$ cat config.mk
export PLATFORM = asap7
export DESIGN_NAME = controle_de_busca
export DESIGN_NICKNAME = d
export VERILOG_FILES = /design/src/rtl/pacote_sistema.sv /design/src/rtl/contador_de_programa.sv /design/src/rtl/controle_de_busca.sv
export SDC_FILE = /design/constraint.sdc
export NUM_CORES = 1
export LEC_CHECK = 0
export ABC_AREA = 1
export BUFFER_PORTS_ARGS = -buffer_cell BUFx2_ASAP7_75t_R
export CAP_MARGIN = 40
export CORE_MARGIN = 1
export CORE_UTILIZATION = 45
export CORNER = TC
export DETAILED_ROUTE_END_ITERATION = 6
export PLACE_DENSITY = 0.76
export SLEW_MARGIN = 15
export SYNTH_ARGS = -nofsm -noshare
export SYNTH_HDL_FRONTEND = slang
export SYNTH_SLANG_ARGS = --single-unit
$ cat constraint.sdc
# times in ps, capacitances in fF
create_clock -name clock -period 920 [get_ports clock]
set_input_delay 92 -clock clock [delete_from_list [all_inputs] [get_ports clock]]
set_output_delay 92 -clock clock [all_outputs]
set_load 2 [all_outputs]
$ cat src/rtl/pacote_sistema.sv
// Shared constants for the instruction fetch path: opcode values, instruction field
// positions and the fetch sequencer state encoding.
package pacote_sistema;

  localparam int unsigned OPCODE_MSB = 31;
  localparam int unsigned OPCODE_LSB = 27;

  localparam logic [4:0] OPCODE_HLT = 5'd18;
  localparam logic [4:0] OPCODE_LI  = 5'd25;

  typedef enum logic [1:0] {
    Ocioso,
    Executa,
    Parado,
    Erro
  } estado_t;

endpackage

$ cat src/rtl/contador_de_programa.sv
// Program counter register: load has priority over increment, otherwise it holds.
module contador_de_programa #(
  parameter logic [31:0] PC_INICIAL = 32'd1
) (
  input  logic        clock,
  input  logic        reset,
  input  logic        carregar,
  input  logic        incrementar,
  input  logic [31:0] valor,
  output logic [31:0] pc
);

  always_ff @(posedge clock) begin
    if (reset) begin
      pc <= PC_INICIAL;
    end else if (carregar) begin
      pc <= valor;
    end else if (incrementar) begin
      pc <= pc + 32'd1;
    end
  end

endmodule

$ cat src/rtl/controle_de_busca.sv
// Instruction fetch sequencer: loads the program into instruction memory, then fetches
// into the instruction register, honouring stall, branch and hlt.
module controle_de_busca #(
  parameter int unsigned PROFUNDIDADE = 32,
  parameter logic [31:0] PC_INICIAL   = 32'd1,
  parameter logic [4:0]  OPCODE_HLT   = pacote_sistema::OPCODE_HLT
) (
  input  logic        clock,
  input  logic        reset,
  input  logic        iniciar,
  input  logic        carga_valida,
  input  logic [31:0] carga_dado,
  input  logic        carga_fim,
  output logic        carga_pronto,
  output logic        mem_escrita,
  output logic [31:0] mem_endereco_escrita,
  output logic [31:0] mem_dado_escrita,
  output logic [31:0] endereco,
  input  logic [31:0] instrucao,
  input  logic        espera,
  input  logic        desvio,
  input  logic [31:0] destino,
  output logic [31:0] ir,
  output logic        ir_valido,
  output logic        parado,
  output logic        erro
);
  import pacote_sistema::*;

  localparam logic [31:0] LIMITE = 32'(PROFUNDIDADE);

  estado_t     estado_q;
  logic [31:0] ponteiro_q;
  logic [31:0] ir_q;
  logic        ir_valido_q;
  logic        parado_q;
  logic        erro_q;

  logic [31:0] pc;
  logic [31:0] pc_valor;
  logic        pc_carregar;
  logic        pc_incrementar;
  logic        pc_fora;
  logic        ponteiro_fora;
  logic        e_hlt;

  assign pc_fora       = pc >= LIMITE;
  assign ponteiro_fora = ponteiro_q >= LIMITE;
  assign e_hlt         = instrucao[OPCODE_MSB:OPCODE_LSB] == OPCODE_HLT;

  contador_de_programa #(
    .PC_INICIAL(PC_INICIAL)
  ) u_contador_de_programa (
    .clock      (clock),
    .reset      (reset),
    .carregar   (pc_carregar),
    .incrementar(pc_incrementar),
    .valor      (pc_valor),
    .pc         (pc)
  );

  // PC moves only on a real fetch; hlt and out-of-range fetches leave it in place.
  always_comb begin
    pc_carregar    = 1'b0;
    pc_incrementar = 1'b0;
    pc_valor       = PC_INICIAL;
    unique case (estado_q)
      Ocioso:  pc_carregar = iniciar && !carga_valida;
      Executa: begin
        if (desvio) begin
          pc_carregar = 1'b1;
          pc_valor    = destino;
        end else if (!espera && !pc_fora && !e_hlt) begin
          pc_incrementar = 1'b1;
        end
      end
      Parado:  pc_carregar = iniciar;
      Erro:    ;
    endcase
  end

  assign carga_pronto         = estado_q == Ocioso;
  assign mem_escrita          = (estado_q == Ocioso) && carga_valida && !ponteiro_fora;
  assign mem_endereco_escrita = ponteiro_q;
  assign mem_dado_escrita     = carga_dado;
  assign endereco             = pc;
  assign ir                   = ir_q;
  assign ir_valido            = ir_valido_q;
  assign parado               = parado_q;
  assign erro                 = erro_q;

  always_ff @(posedge clock) begin
    if (reset) begin
      estado_q    <= Ocioso;
      ponteiro_q  <= PC_INICIAL;
      ir_q        <= 32'd0;
      ir_valido_q <= 1'b0;
      parado_q    <= 1'b0;
      erro_q      <= 1'b0;
    end else begin
      unique case (estado_q)
        Ocioso: begin
          if (carga_valida) begin
            if (ponteiro_fora) begin
              estado_q <= Erro;
              erro_q   <= 1'b1;
            end else begin
              ponteiro_q <= carga_fim ? PC_INICIAL : ponteiro_q + 32'd1;
            end
          end else if (iniciar) begin
            estado_q <= Executa;
          end
        end
        Executa: begin
          if (desvio) begin
            ir_valido_q <= 1'b0;
          end else if (!espera) begin
            if (pc_fora) begin
              ir_valido_q <= 1'b0;
              estado_q    <= Erro;
              erro_q      <= 1'b1;
            end else begin
              ir_q        <= instrucao;
              ir_valido_q <= 1'b1;
              if (e_hlt) begin
                estado_q <= Parado;
                parado_q <= 1'b1;
              end
            end
          end
        end
        Parado: begin
          ir_valido_q <= 1'b0;
          if (iniciar) begin
            estado_q <= Executa;
            parado_q <= 1'b0;
          end
        end
        Erro: ir_valido_q <= 1'b0;
      endcase
    end
  end

endmodule

======== Word-level counts from Yosys, hierarchy flattened ========
Cells that the tools add are included.
word-level totals
  bits in latches ......................... 0
  input port bits ......................... 103
  memory bits (writable) .................. 0
  output and inout port bits .............. 133
  register bits after elaboration ......... 101
  logic and storage cells ................. 87
  memories ................................ 0
  ROM bits ................................ 0
operators by class
  reduce and logical (&&, ||, !) cells .... 23
  shifts and indexed selects .............. 0
  bitwise logic cells ..................... 4
  $lt $le $gt $ge ......................... 2
  multiplexer cells ....................... 34
  divide/modulo/power cells ............... 0
  multipliers ............................. 0
  equality and inequality tests ........... 15
  add/sub/neg operators ................... 2
operators by type and width
  operator                                                                  number
  32-bit two-way mux                                                        5
  32-bit by 1-bit adder with 32-bit output (second input constant)          2
  32-bit by 6-bit >= comparator with 1-bit output (second input constant)   2
  1-bit two-way mux                                                         17
  2-bit two-way mux                                                         7
  2-bit inequality test (second input constant)                             7
  6-bit AND reduction                                                       2
  2-bit nonzero test                                                        4
  3-bit inequality test (second input constant)                             2
  1-bit one-hot mux with 2 select lines                                     3
  2-bit one-hot mux with 3 select lines                                     1
  5-bit equality test (second input constant)                               1
  1-bit logical AND                                                         5
  1-bit logical NOT                                                         5
  5-bit AND reduction                                                       1
  2-bit equality test (second input constant)                               2
  1-bit inverter                                                            4
  4-bit AND reduction                                                       1
  3-bit by 2-bit inequality test with 1-bit output (second input constant)  1
  1-bit one-hot mux with 3 select lines                                     1
  3-bit AND reduction                                                       1
  3-bit nonzero test                                                        1
  2-bit by 1-bit equality test with 1-bit output (second input constant)    1
  2-bit logical NOT                                                         1
  3 further kinds                                                           3

======== Depth between registers and ports, before layout ========
Gate-level depths: netlist (run 1).
  depth after elaboration ................. 9
  mapped depth ............................ 10
  gate-level depth less buffers ........... 9

======== Cells and area by module ========
From an unflattened synthesis (run 1), not the netlist that was laid out.
unflattened totals
  cells, all modules ...................... 789
  area, all modules ....................... 93.239 µm²
modules (own cells, without submodules)
  module                cells each  instances  seq. area each (µm²)  area an instance (µm²)
  controle_de_busca     459         1          20.120                55.112
  contador_de_programa  330         1          9.331                 38.127

======== Worst setup path before layout (run 1) ========
Ideal clock, no wire load.
  kind .................................... register to register
  start ................................... reg estado_q[1]
  end ..................................... reg ir_q[24], in the netlist ir[24]
  arrival ................................. 281.7 ps
  clock period less this slack ............ 302.2 ps
  path slack .............................. 617.8 ps
  buffers on the path ..................... 1
  stages on the path, launching flop included .. 11
  required time ........................... 899.5 ps
  library setup time ...................... 20.5 ps
  cell sequence ........................... DFFHQNx1 -> INVx4 -> NOR2x2 -> NAND2x2 -> NOR2x2 -> NAND2x2 -> OR2x6 -> NOR2x2 -> BUFx6f -> AND2x2 -> NOR2x2
on the way
  word-level cells in the longest chain between the ends .. 2
RTL lines
  element                                         RTL line                  source
  from (decl)                                     controle_de_busca.sv:32   estado_t estado_q;
  from (signal assigned)                          controle_de_busca.sv:94   estado_q <= Ocioso;
  from (signal assigned)                          controle_de_busca.sv:105  estado_q <= Erro;
  from (signal assigned)                          controle_de_busca.sv:111  estado_q <= Executa;
  2-bit by 1-bit equality test with 1-bit output  controle_de_busca.sv:101  unique case (estado_q)
  4-bit AND reduction (no source line)            n/a
  to (signal assigned)                            controle_de_busca.sv:123  ir_q <= instrucao;
  to (decl)                                       controle_de_busca.sv:34   logic [31:0] ir_q;
Every way passes these cells.
A chain may end at the register's enable or synchronous reset.

======== Worst setup path after layout (run 1) ========
  start ................................... reg estado_q[1]
  end ..................................... out mem_escrita
on the way
  word-level cells in the longest chain between the ends .. 3
RTL lines
  element                         RTL line                 source
  2-bit logical NOT               controle_de_busca.sv:83  assign mem_escrita = (estado_q == Ocioso) && carga_valida && !ponteiro_fora;
  1-bit logical AND (2 in a row)  controle_de_busca.sv:83
  to (decl)                       controle_de_busca.sv:15  output logic mem_escrita,
Every way passes these cells.

==> results of run 1 <==
==> cell type report <==
type	instances	area (um2)	area share, %
inverter	146	6.49	7.05
timing repair buffer	179	13.9	15.1
clock buffer	14	1.87	2.03
clock inverter	1	0.102	0.111
sequential	101	29.5	32.0
multi-input combinational	367	37.4	40.6
tap	96	2.80	3.04
==> final timing paths <==
| check | startpoint | to | cells past startpoint |
|---|---|---|---|
| max | estado_q[1]$_SDFFE_PP0P_ | mem_escrita | 7 |
| min | destino[5] | u_contador_de_programa.pc[5]$_SDFFE_PP0P_ | 3 |
| max reg2reg | estado_q[1]$_SDFFE_PP0P_ | ir[7]$_SDFFE_PP0P_ | 11 |
| min reg2reg | parado$_SDFFE_PP0P_ | parado$_SDFFE_PP0P_ | 1 |
==> through the flow <==
stage	instance area [um2]	hold slack [ps]	worst slack, ps	cells	power (uW)
floorplan	77.8	51.4	618	669	241
global placement	88.8	53.2	522	884	257
detailed placement	90.0	53.9	534	889	261
CTS	92.0	43.4	512	904	338
global route	92.0	41.1	498	904	348
finish	92.0	45.3	517	904	336
==> cells in the mapped netlist <==
master	n
AOI21x1	28
INVx2	3
NAND2x2	2
AOI22x1	1
OAI21x1	40
BUFx3	3
AO22x1	3
AND3x1	16
BUFx2	46
NAND2x1	86
BUFx6f	6
OA21x2	2
OA22x2	1
AND2x2	50
AND4x1	5
AO21x1	18
NOR2x2	32
OAI22x1	1
NOR2x1	64
NAND3x1	4
AOI211x1	1
DFFHQNx1	101
INVx4	1
OR3x1	4
INVx1	142
OR2x6	1
XOR2x2	5
OR4x1	2
AO32x1	1
==> worst max-delay path, cell delays in order, from the launching register on <==
cell,delay [ps]
DFFHQNx1,82
NAND2x1,31
INVx2,15
NAND3x1,15
NOR2x1,19
NAND2x1,27
NOR2x2,24
BUFx2,31
==> cell families (layout without fill, tap and decap cells) <==
group / after synthesis / in the layout / share of synthesized area, %
simple gates: 266 / 266 / 33.1
buf+inv: 201 / 340 / 14.1
flops: 101 / 101 / 37.9
compound gates: 96 / 96 / 13.9
xor+xnor: 5 / 5 / 1.03
==> per-layer routing <==
| metal | track usage, % | wire, um |
|---|---|---|
| M6 | 0.139 | 1 |
| M5 | 3.81 | 111 |
| M2 | 17.3 | 567 |
| M3 | 14.3 | 633 |
| M4 | 5.47 | 198 |
| M7 | 0 | 0 |
==> power breakdown <==
group | switching (uW) | total (uW) | leakage [uW] | internal [uW]
sequential | 6.64 | 152 | 0.0222 | 145
clock | 42.8 | 81.6 | 0.00257 | 38.7
combinational | 60.8 | 103 | 0.0653 | 41.7
==> state kept, by name, indices dropped and copies added (netlist names) <==
name,cells
erro,1
estado_q,2
ir,32
ir_valido,1
mem_endereco_escrita,32
parado,1
u_contador_de_programa.pc,32
==> cells in the final DEF, fill, tap and decap left out, drive strengths merged <==
cell / Yosys / layout
AO21: 18 / 18
OA21: 2 / 2
AND3: 16 / 16
AO22: 3 / 3
AO32: 1 / 1
AOI21: 28 / 28
XOR2: 5 / 5
NAND2: 88 / 88
AND4: 5 / 5
AND2: 50 / 50
OAI22: 1 / 1
NOR2: 96 / 96
AOI22: 1 / 1
OR3: 4 / 4
DFFHQN: 101 / 101
OR4: 2 / 2
BUF: 55 / 193
OAI21: 40 / 40
OR2: 1 / 1
AOI211: 1 / 1
NAND3: 4 / 4
INV: 146 / 147
OA22: 1 / 1
==> out/qor.yml, run 1 <==
ctsResizeCount: 0
synth_nets: 772
slew_viol_final: 0
ctsHoldBuffers: 0
cp_max_fo: 7
drt_iter0_drc: 139
path_clk_slew_ps: 29
synth_top_cell_by_area: "DFFHQNx1"
rows: 48
synthDistinctLibCells: 29
track_usage_pct: 8.24
routedWlPerCell_um: 1.67
start_kind: "flop"
ys_seq_area_share_pct: 37.9
area_growth_pct: 18.3
cts.root.buffer_cell: "BUFx4"
io_pins: 236
clock_skew_ps: 5.15
finalCriticalPeriod_ps: 403
finalCritPeriodShare_pct: 43.8
antennaDiodeCount: 0
fin_nets: 907
via_count: 5267
synth.top_cell.area_share_pct: 37.9
hpwlAfterDp_um: 1230
vias_per_cell: 5.83
netlist_area_um2: 77.8
grt_pass1_vias: 5066
drive_above_1_share_pct: 36.1
placeableCoreArea_um2: 169
finalSetupTns_ps: 0
power_density_nw_per_um2: 3650
firstDrtPassIters: 4
grt_overflow: 0
hold_class: "input port to flop"
drv_cap: 0
ys_ff_latch: 101
h-tree-depth: 3
ir_worst_vdd_v: 0.00108
crit_arrival_ps: 311
cts_tree: "done"
cts-buffers-inserted: 9
globalplace.congestion: 0.572
die-area_um2: 229
drt-total-wl_um: 1510
required_ps: 828
fp.dieH_um: 15.1
grt_pass1_wl_um: 2420
leakage_uw: 0.0901
worst-setup-path-type: "flop to output pin"
die_w_um: 15.1
num-fill-cells: 917
drc: 0
max_slew.worst_pin.slew_ps: 204
hold_violations: 0
clk_path_buf_depth: 2
rrSetupSlack_ps: 528
numPortBuffers: 171
outcome: "finished, final reports clean"
grt_max_degree: 40
end_kind: "output pin"
yosysWarnings: 1
finalCoreUtilization_pct: 54.3
drtAntennaViolNets: 0
synth_area_leaders: "DFFHQNx1 38%, NAND2x1 9.7%, INVx1 8.0%"
insertion_delay_ps: 66
initial_core_util_pct: 45.9
cts_sinks: 101
max_freq_mhz: 2480
cts_setup_buffers: 0
rsz0062_at_grt: "no"
slew_headroom_pct: 36.1
finalSetupViolCount: 0
synthCells: 669
synth_area_per_cell_um2: 0.116
No activity file was read; power rests on OpenSTA's default activity.
==> run 2: changes to the inputs <==
Settings changed: ABC_AREA 1 to 0, CORE_UTILIZATION 45 to 44, PLACE_DENSITY 0.76 to 0.79.
Clock period 920 ps to 340 ps, I/O delays scaled along.
==> run 2 against run 1 <==
Compared with the run above: sequential share of layout area rose by 0.81 points; total power increased to 3.1 times the previous value; die area shrank 8.5%; clock power rose to 3.3 times the previous value; utilization increased by 5.2 points; critical path depth decreased by 2; non-clock buffer count grew 100; largest power group unchanged.
==> out/qor.yml, run 2 <==
start_kind: "flop"
fp.dieH_um: 14.5  # -4.4%
track_usage_pct: 9.25  # +1.0 points
dr.max_layer_used: "M6"
cts-buffers-inserted: 9  # unchanged
routedWlPerCell_um: 1.92  # +15%
finalCritPeriodShare_pct: 95.6
final_common_cell: "BUFx2"
startpoint: "u_contador_de_programa.pc[18]$_SDFFE_PP0P_"
multi_input_area_um2: 28.7  # -23%
rsz0062_at_grt: "no"
finalSetupTns_ps: 0  # unchanged
seq_area_um2: 29.5  # about the same
die-area_um2: 210  # -8.5%
rrSetupSlack_ps: 15  # -513 ps
hold_class: "input port to flop"
cts.root.buffer_cell: "BUFx4"
drtAntennaViolNets: 0  # unchanged
fin_nets: 865  # -4.6%
clock_skew_ps: 5.54  # +0.397 ps
hpwlAfterDp_um: 1210  # -1.7%
ys_seq_area_share_pct: 42.9  # +5.1 points
cts_sinks: 101  # unchanged
vias_per_cell: 6.53  # +12%
r2r_start: "u_contador_de_programa.pc[18]$_SDFFE_PP0P_"
h-tree-depth: 3  # unchanged
firstDrtPassIters: 4  # unchanged
insertion_delay_ps: 67  # about the same
drive_above_1_share_pct: 51.1  # +15 points
finalCriticalPeriod_ps: 325
placeableCoreArea_um2: 151  # -11%
synth_area_leaders: "DFFHQNx1 43%, INVx1 7.2%, AO21x1 6.1%"
finalSetupViolCount: 0  # unchanged
slew_headroom_pct: 61.4  # +25 points
io_pins: 236  # unchanged
end_kind: "flop"
max_slew.worst_pin.slew_ps: 124  # -80.8 ps
min_from: "destino[1]"
leakage_uw: 0.0904  # +0.31%
synthDistinctLibCells: 39  # +34%
path_clk_slew_ps: 30  # about the same
grt_overflow: 0  # unchanged
synthCells: 535  # -20%
finalCoreUtilization_pct: 59.5  # +5.2 points
setup.worst_path.end: "ir[26]$_SDFFE_PP0P_"
via_count: 5594  # +6.2%
rows: 45  # -6.3%
synth.top_cell.area_share_pct: 42.9  # +5.1 points
cts_tree: "done"
outcome: "finished, final reports clean"
design_area_um2: 89.8  # -2.4%
antennaDiodeCount: 0  # unchanged
grt_pass1_wl_um: 2530  # +4.5%
slew_viol_final: 0  # unchanged
power_density_nw_per_um2: 11500  # +210%
drt-total-wl_um: 1640  # +8.7%
yosysWarnings: 1  # unchanged
cp_max_fo: 33  # +26
numPortBuffers: 171  # unchanged
clk_path_buf_depth: 2  # unchanged
drv_cap: 0  # unchanged
die_w_um: 14.5  # -4.4%
max_freq_mhz: 3080
reg2reg_depth: 5  # -6
globalplace.congestion: 0.580  # +1.4%
wl_m4_um: 179  # -9.6%
synthArstFlopShare_pct: 0  # unchanged
layout_common_cells: "241 x BUFx2, 113 x INVx1, 100 x DFFHQNx1"
dr_wl_m3_um: 785  # +24%
worst-setup-path-type: "flop to flop"
synth_area_per_cell_um2: 0.128  # +10%
crit_arrival_ps: 387  # +76 ps
wl_m2_um: 589  # +3.9%
ir_worst_vdd_v: 0.00309  # +190%
synth_top_cell_by_area: "DFFHQNx1"
r2r_end: "ir[26]$_SDFFE_PP0P_"
ys_ff_latch: 101  # unchanged
dpl_cell_area_um2: 80.2  # -11%
synthFlopType: "DFFHQNx1"
drt_iter0_drc: 176  # +27%
hold_violations: 0  # unchanged
initial_core_util_pct: 45.5  # -0.45 points
grt_pass1_vias: 5394  # +6.5%
area_growth_pct: 30.8
netlist_area_um2: 68.6  # -12%
synth_nets: 638  # -17%
required_ps: 402  # -426 ps
num-fill-cells: 716  # -22%
synthTopCellsByCount: "113 x INVx1, 101 x DFFHQNx1, 49 x BUFx2"
grt_max_degree: 36  # -10%
drc: 0  # unchanged
synth_most_common_cell: "INVx1"
## run 2: cells by family after synthesis
group                     count (synthesis)  synth area share, %
buffers and inverters                   176                 15.3
DFF                                     101                 42.9
and+or+nand+nor                         124                 19.4
AOI/OAI and AO/OA                       131                 21.6
xor gates and xnor gates                  3                0.701
## run 2: critical path, stage by stage, from the launching register on
cell	delay, ps
DFFHQNx1	69
AND4x1	36
AND4x1	39
AND5x2	62
NAND2x2	52
OA211x2	54
## run 2: power breakdown
| group | total, uW | switching (uW) | internal [uW] |
|---|---|---|---|
| Sequential | 422 | 19.3 | 403 |
| Combinational | 338 | 182 | 156 |
| Clock | 268 | 124 | 144 |
| Total | 1030 | 325 | 703 |
## run 2: stage by stage
step / power, uW / instances / hold slack, ps / setup WS (ps)
finish: 1030 / 857 / 3.53 / 14.9
global route: 1060 / 857 / 0.565 / 5.59
CTS: 1030 / 851 / 0.551 / 9.62
detailed placement: 761 / 752 / 57.9 / 27.3
global placement: 753 / 751 / 57.5 / 30.7
floorplan: 702 / 535 / 39.1 / 39.4
## run 2: repair_timing
| item | in CTS | in global routing |
|---|---|---|
| resized for setup | 1 | 0 |
| hold buffers | 63 | 6 |
| setup buffers | 20 | 1 |
| endpoints found under the setup margin | 1 | 1 |
| pin swaps | 1 | 1 |
| hold endpoints to repair | 55 | 6 |
| cloned | 0 | 0 |
## run 2: layout make-up
type                            instances  area share (%)
Clock buffer                           13            2.57
Clock inverter                          3           0.568
Inverter                              113            5.51
Multi-Input combinational cell        258            31.9
Sequential cell                       101            32.8
Tap cell                               90            2.92
Timing Repair Buffer                  279            23.7
## run 2: how the worst min path moves through the flow
stage	to	slack [ps]	cells past startpoint
global route	u_contador_de_programa.pc[1]$_SDFFE_PP0P_	0.6	4
floorplan	u_contador_de_programa.pc[10]$_SDFFE_PP0P_	39	2
global placement	mem_endereco_escrita[22]$_SDFFE_PP0P_	57	1
CTS	u_contador_de_programa.pc[30]$_SDFFE_PP0P_	0.6	3
detailed placement	mem_endereco_escrita[26]$_SDFFE_PP0P_	58	1
finish	u_contador_de_programa.pc[1]$_SDFFE_PP0P_	4	4
## run 2: metal layers
metal	vias up	track usage [%]
M7	-	0
M3	387	18.4
M5	12	3.71
M6	0	0.214
M1	2182	-
M2	2882	19.7
M4	131	3.39
==> run 3: changes to the inputs <==
Settings changed: SETUP_SLACK_MARGIN from default to 30.0.
==> run 3 against run 2 <==
Compared with the run above: register-to-register slack gained 23 ps; via count increased by 3.4%; sequential power about the same; die area is the same; largest power group unchanged; highest routed layer unchanged.
==> out/qor.yml, run 3 (synthesized netlist as in run 2, its figures left out) <==
outcome: "finished, final reports clean"
numPortBuffers: 171  # unchanged
clk_path_buf_depth: 2  # unchanged
min_from: "destino[1]"
firstDrtPassIters: 4  # unchanged
initial_core_util_pct: 45.5  # unchanged
crit_arrival_ps: 281  # -107 ps
cts_tree: "done"
crit_family: "simple AND/OR/NAND/NOR gates"
num-fill-cells: 722  # +0.84%
fp.dieH_um: 14.5  # unchanged
setup_ws_ps: 25.1  # +10.3 ps
power_density_nw_per_um2: 11600  # +0.97%
clock_skew_ps: 5.27  # -0.278 ps
start_kind: "flop"
slew_headroom_pct: 68.5  # +7.1 points
startpoint: "mem_endereco_escrita[19]$_SDFFE_PP0P_"
hold_violations: 0  # unchanged
rsz0062_at_grt: "yes"
hold_ws_ps: 3.79  # +0.258 ps
swShare_pct: 31.7  # +0.041 points
drv_cap: 0  # unchanged
max_freq_mhz: 3180  # +3.3%
leakage_uw: 0.0932  # +3.1%
insertion_delay_ps: 67  # about the same
required_ps: 306  # -96 ps
fin_nets: 881  # +1.8%
area_growth_pct: 33.2
reg2reg_depth: 7  # +2
grt_overflow: 0  # unchanged
layout_common_cells: "240 x BUFx2, 113 x INVx1, 100 x DFFHQNx1"
pre_cts_ws_ps: 27.3  # unchanged
power_uw: 1060  # +2.8%
rows: 45  # unchanged
r2r_end: "mem_endereco_escrita[4]$_SDFFE_PP0P_"
finalSetupTns_ps: 0  # unchanged
slew_viol_final: 0  # unchanged
cp_max_fo: 2  # -94%
final_common_cell: "BUFx2"
finalCriticalPeriod_ps: 315  # -10.3 ps
p_comb_share_pct: 34.9  # +2.0 points
placeableCoreArea_um2: 151  # unchanged
hold_depth: 4  # unchanged
antennaDiodeCount: 0  # unchanged
via_count: 5782  # +3.4%
vias_per_cell: 6.62  # +1.5%
path_clk_slew_ps: 32  # +2 ps
routedWlPerCell_um: 1.93  # +0.73%
worst-setup-path-type: "flop to output pin"
drtAntennaViolNets: 0  # unchanged
cts.root.buffer_cell: "BUFx4"
drc: 0  # unchanged
end_kind: "output pin"
cpMostUsedCell: "BUFx6f"
max_stage_delay_ps: 59  # -9 ps
hpwlAfterDp_um: 1210  # unchanged
hold_class: "input port to flop"
globalplace.congestion: 0.580  # unchanged
cpMaxStageDelayCell: "DFFHQNx1"
io_pins: 236  # unchanged
grt_pass1_vias: 5470  # +1.4%
die-area_um2: 210  # unchanged
grt_max_degree: 37  # +2.8%
grt_pass1_wl_um: 2550  # +0.83%
finalCoreUtilization_pct: 60.6  # +1.1 points
rrSetupSlack_ps: 38  # +23 ps
clock_power_share_pct: 25.4  # -0.6 points
cts-buffers-inserted: 9  # unchanged
h-tree-depth: 3  # unchanged
drt-total-wl_um: 1690  # +2.6%
crit_buf_inv: 2  # +2
finalSetupViolCount: 0  # unchanged
p_int_uw: 722  # +2.7%
ir_worst_vdd_v: 0.00311  # +0.58%
p_sw_uw: 335  # +2.9%
die_w_um: 14.5  # unchanged
cts_sinks: 101  # unchanged
max_slew.worst_pin.slew_ps: 101  # -22.8 ps
path_cells: "AND4x1 > AND5x1 > AND4x2 > BUFx6f > BUFx6f"
pwr-share-seq_pct: 39.8  # -1.3 points
hold_end: "u_contador_de_programa.pc[1]$_SDFFE_PP0P_"
drt_iter0_drc: 121  # -31%
drive_above_1_share_pct: 52.0  # +0.87 points
track_usage_pct: 9.32  # +0.067 points
r2r_start: "mem_endereco_escrita[19]$_SDFFE_PP0P_"
finalCritPeriodShare_pct: 92.6  # -3.0 points
==> run 3: cell type report <==
cell class,count,area (um2),share of cell area [%]
sequential,101,29.5,32.2
inverter,113,4.94,5.41
timing repair buffer,293,22.6,24.7
tap,90,2.62,2.87
multi-input combinational,260,28.9,31.7
clock buffer,13,2.30,2.52
clock inverter,3,0.510,0.558
==> run 3: worst min-delay path: cells and delay by family <==
kind                   cells  cell delay, ps
buffers and inverters      1              15
AOI/OAI and AO/OA          3              37
==> run 3: per-layer routing <==
metal / track usage (%) / part of all wire [%] / up-vias / wire length, um
M2: 19.5 / 36 / 3000 / 599
M1: - / - / 2219 / -
M6: 0.214 / 0.059 / 0 / 1
M4: 3.41 / 11 / 139 / 182
M5: 3.85 / 5.6 / 12 / 94
M3: 18.6 / 48 / 412 / 810
M7: 0 / 0 / - / 0
==> run 3: worst max path at each step <==
stage / cells after the start / slack [ps] / endpoint
floorplan: 7 / 39 / mem_endereco_escrita[4]$_SDFFE_PP0P_
global route: 5 / 15 / mem_escrita
finish: 5 / 25 / mem_escrita
detailed placement: 5 / 27 / ir[20]$_SDFFE_PP0P_
global placement: 6 / 31 / u_contador_de_programa.pc[0]$_SDFFE_PP1P_
CTS: 5 / 25 / mem_escrita
==> run 3: stage by stage <==
stage,cell area [um2],instances
after floorplan,68.6,535
after CTS,90.1,858
after global placement,80.0,751
final,91.4,873
after global routing,91.4,873
after detailed placement,80.2,752
==> run 3: timing repair <==
item / CTS / global route
resized for setup: 6 / 1
cloned: 1 / 2
pin swaps: 4 / 2
hold endpoints to repair: 55 / 6
setup endpoints to repair: 41 / 33
hold buffers: 63 / 6
setup buffers: 26 / 7
==> run 3: power by group through the flow <==
stage | combinational (uW) | sequential, uW | clock (uW)
3_3_place_gp | 314 | 438 | 0
4_1_cts | 349 | 421 | 272
3_5_place_dp | 322 | 438 | 0
2_1_floorplan | 267 | 435 | 0
6_report | 369 | 420 | 268
5_1_grt | 383 | 421 | 280
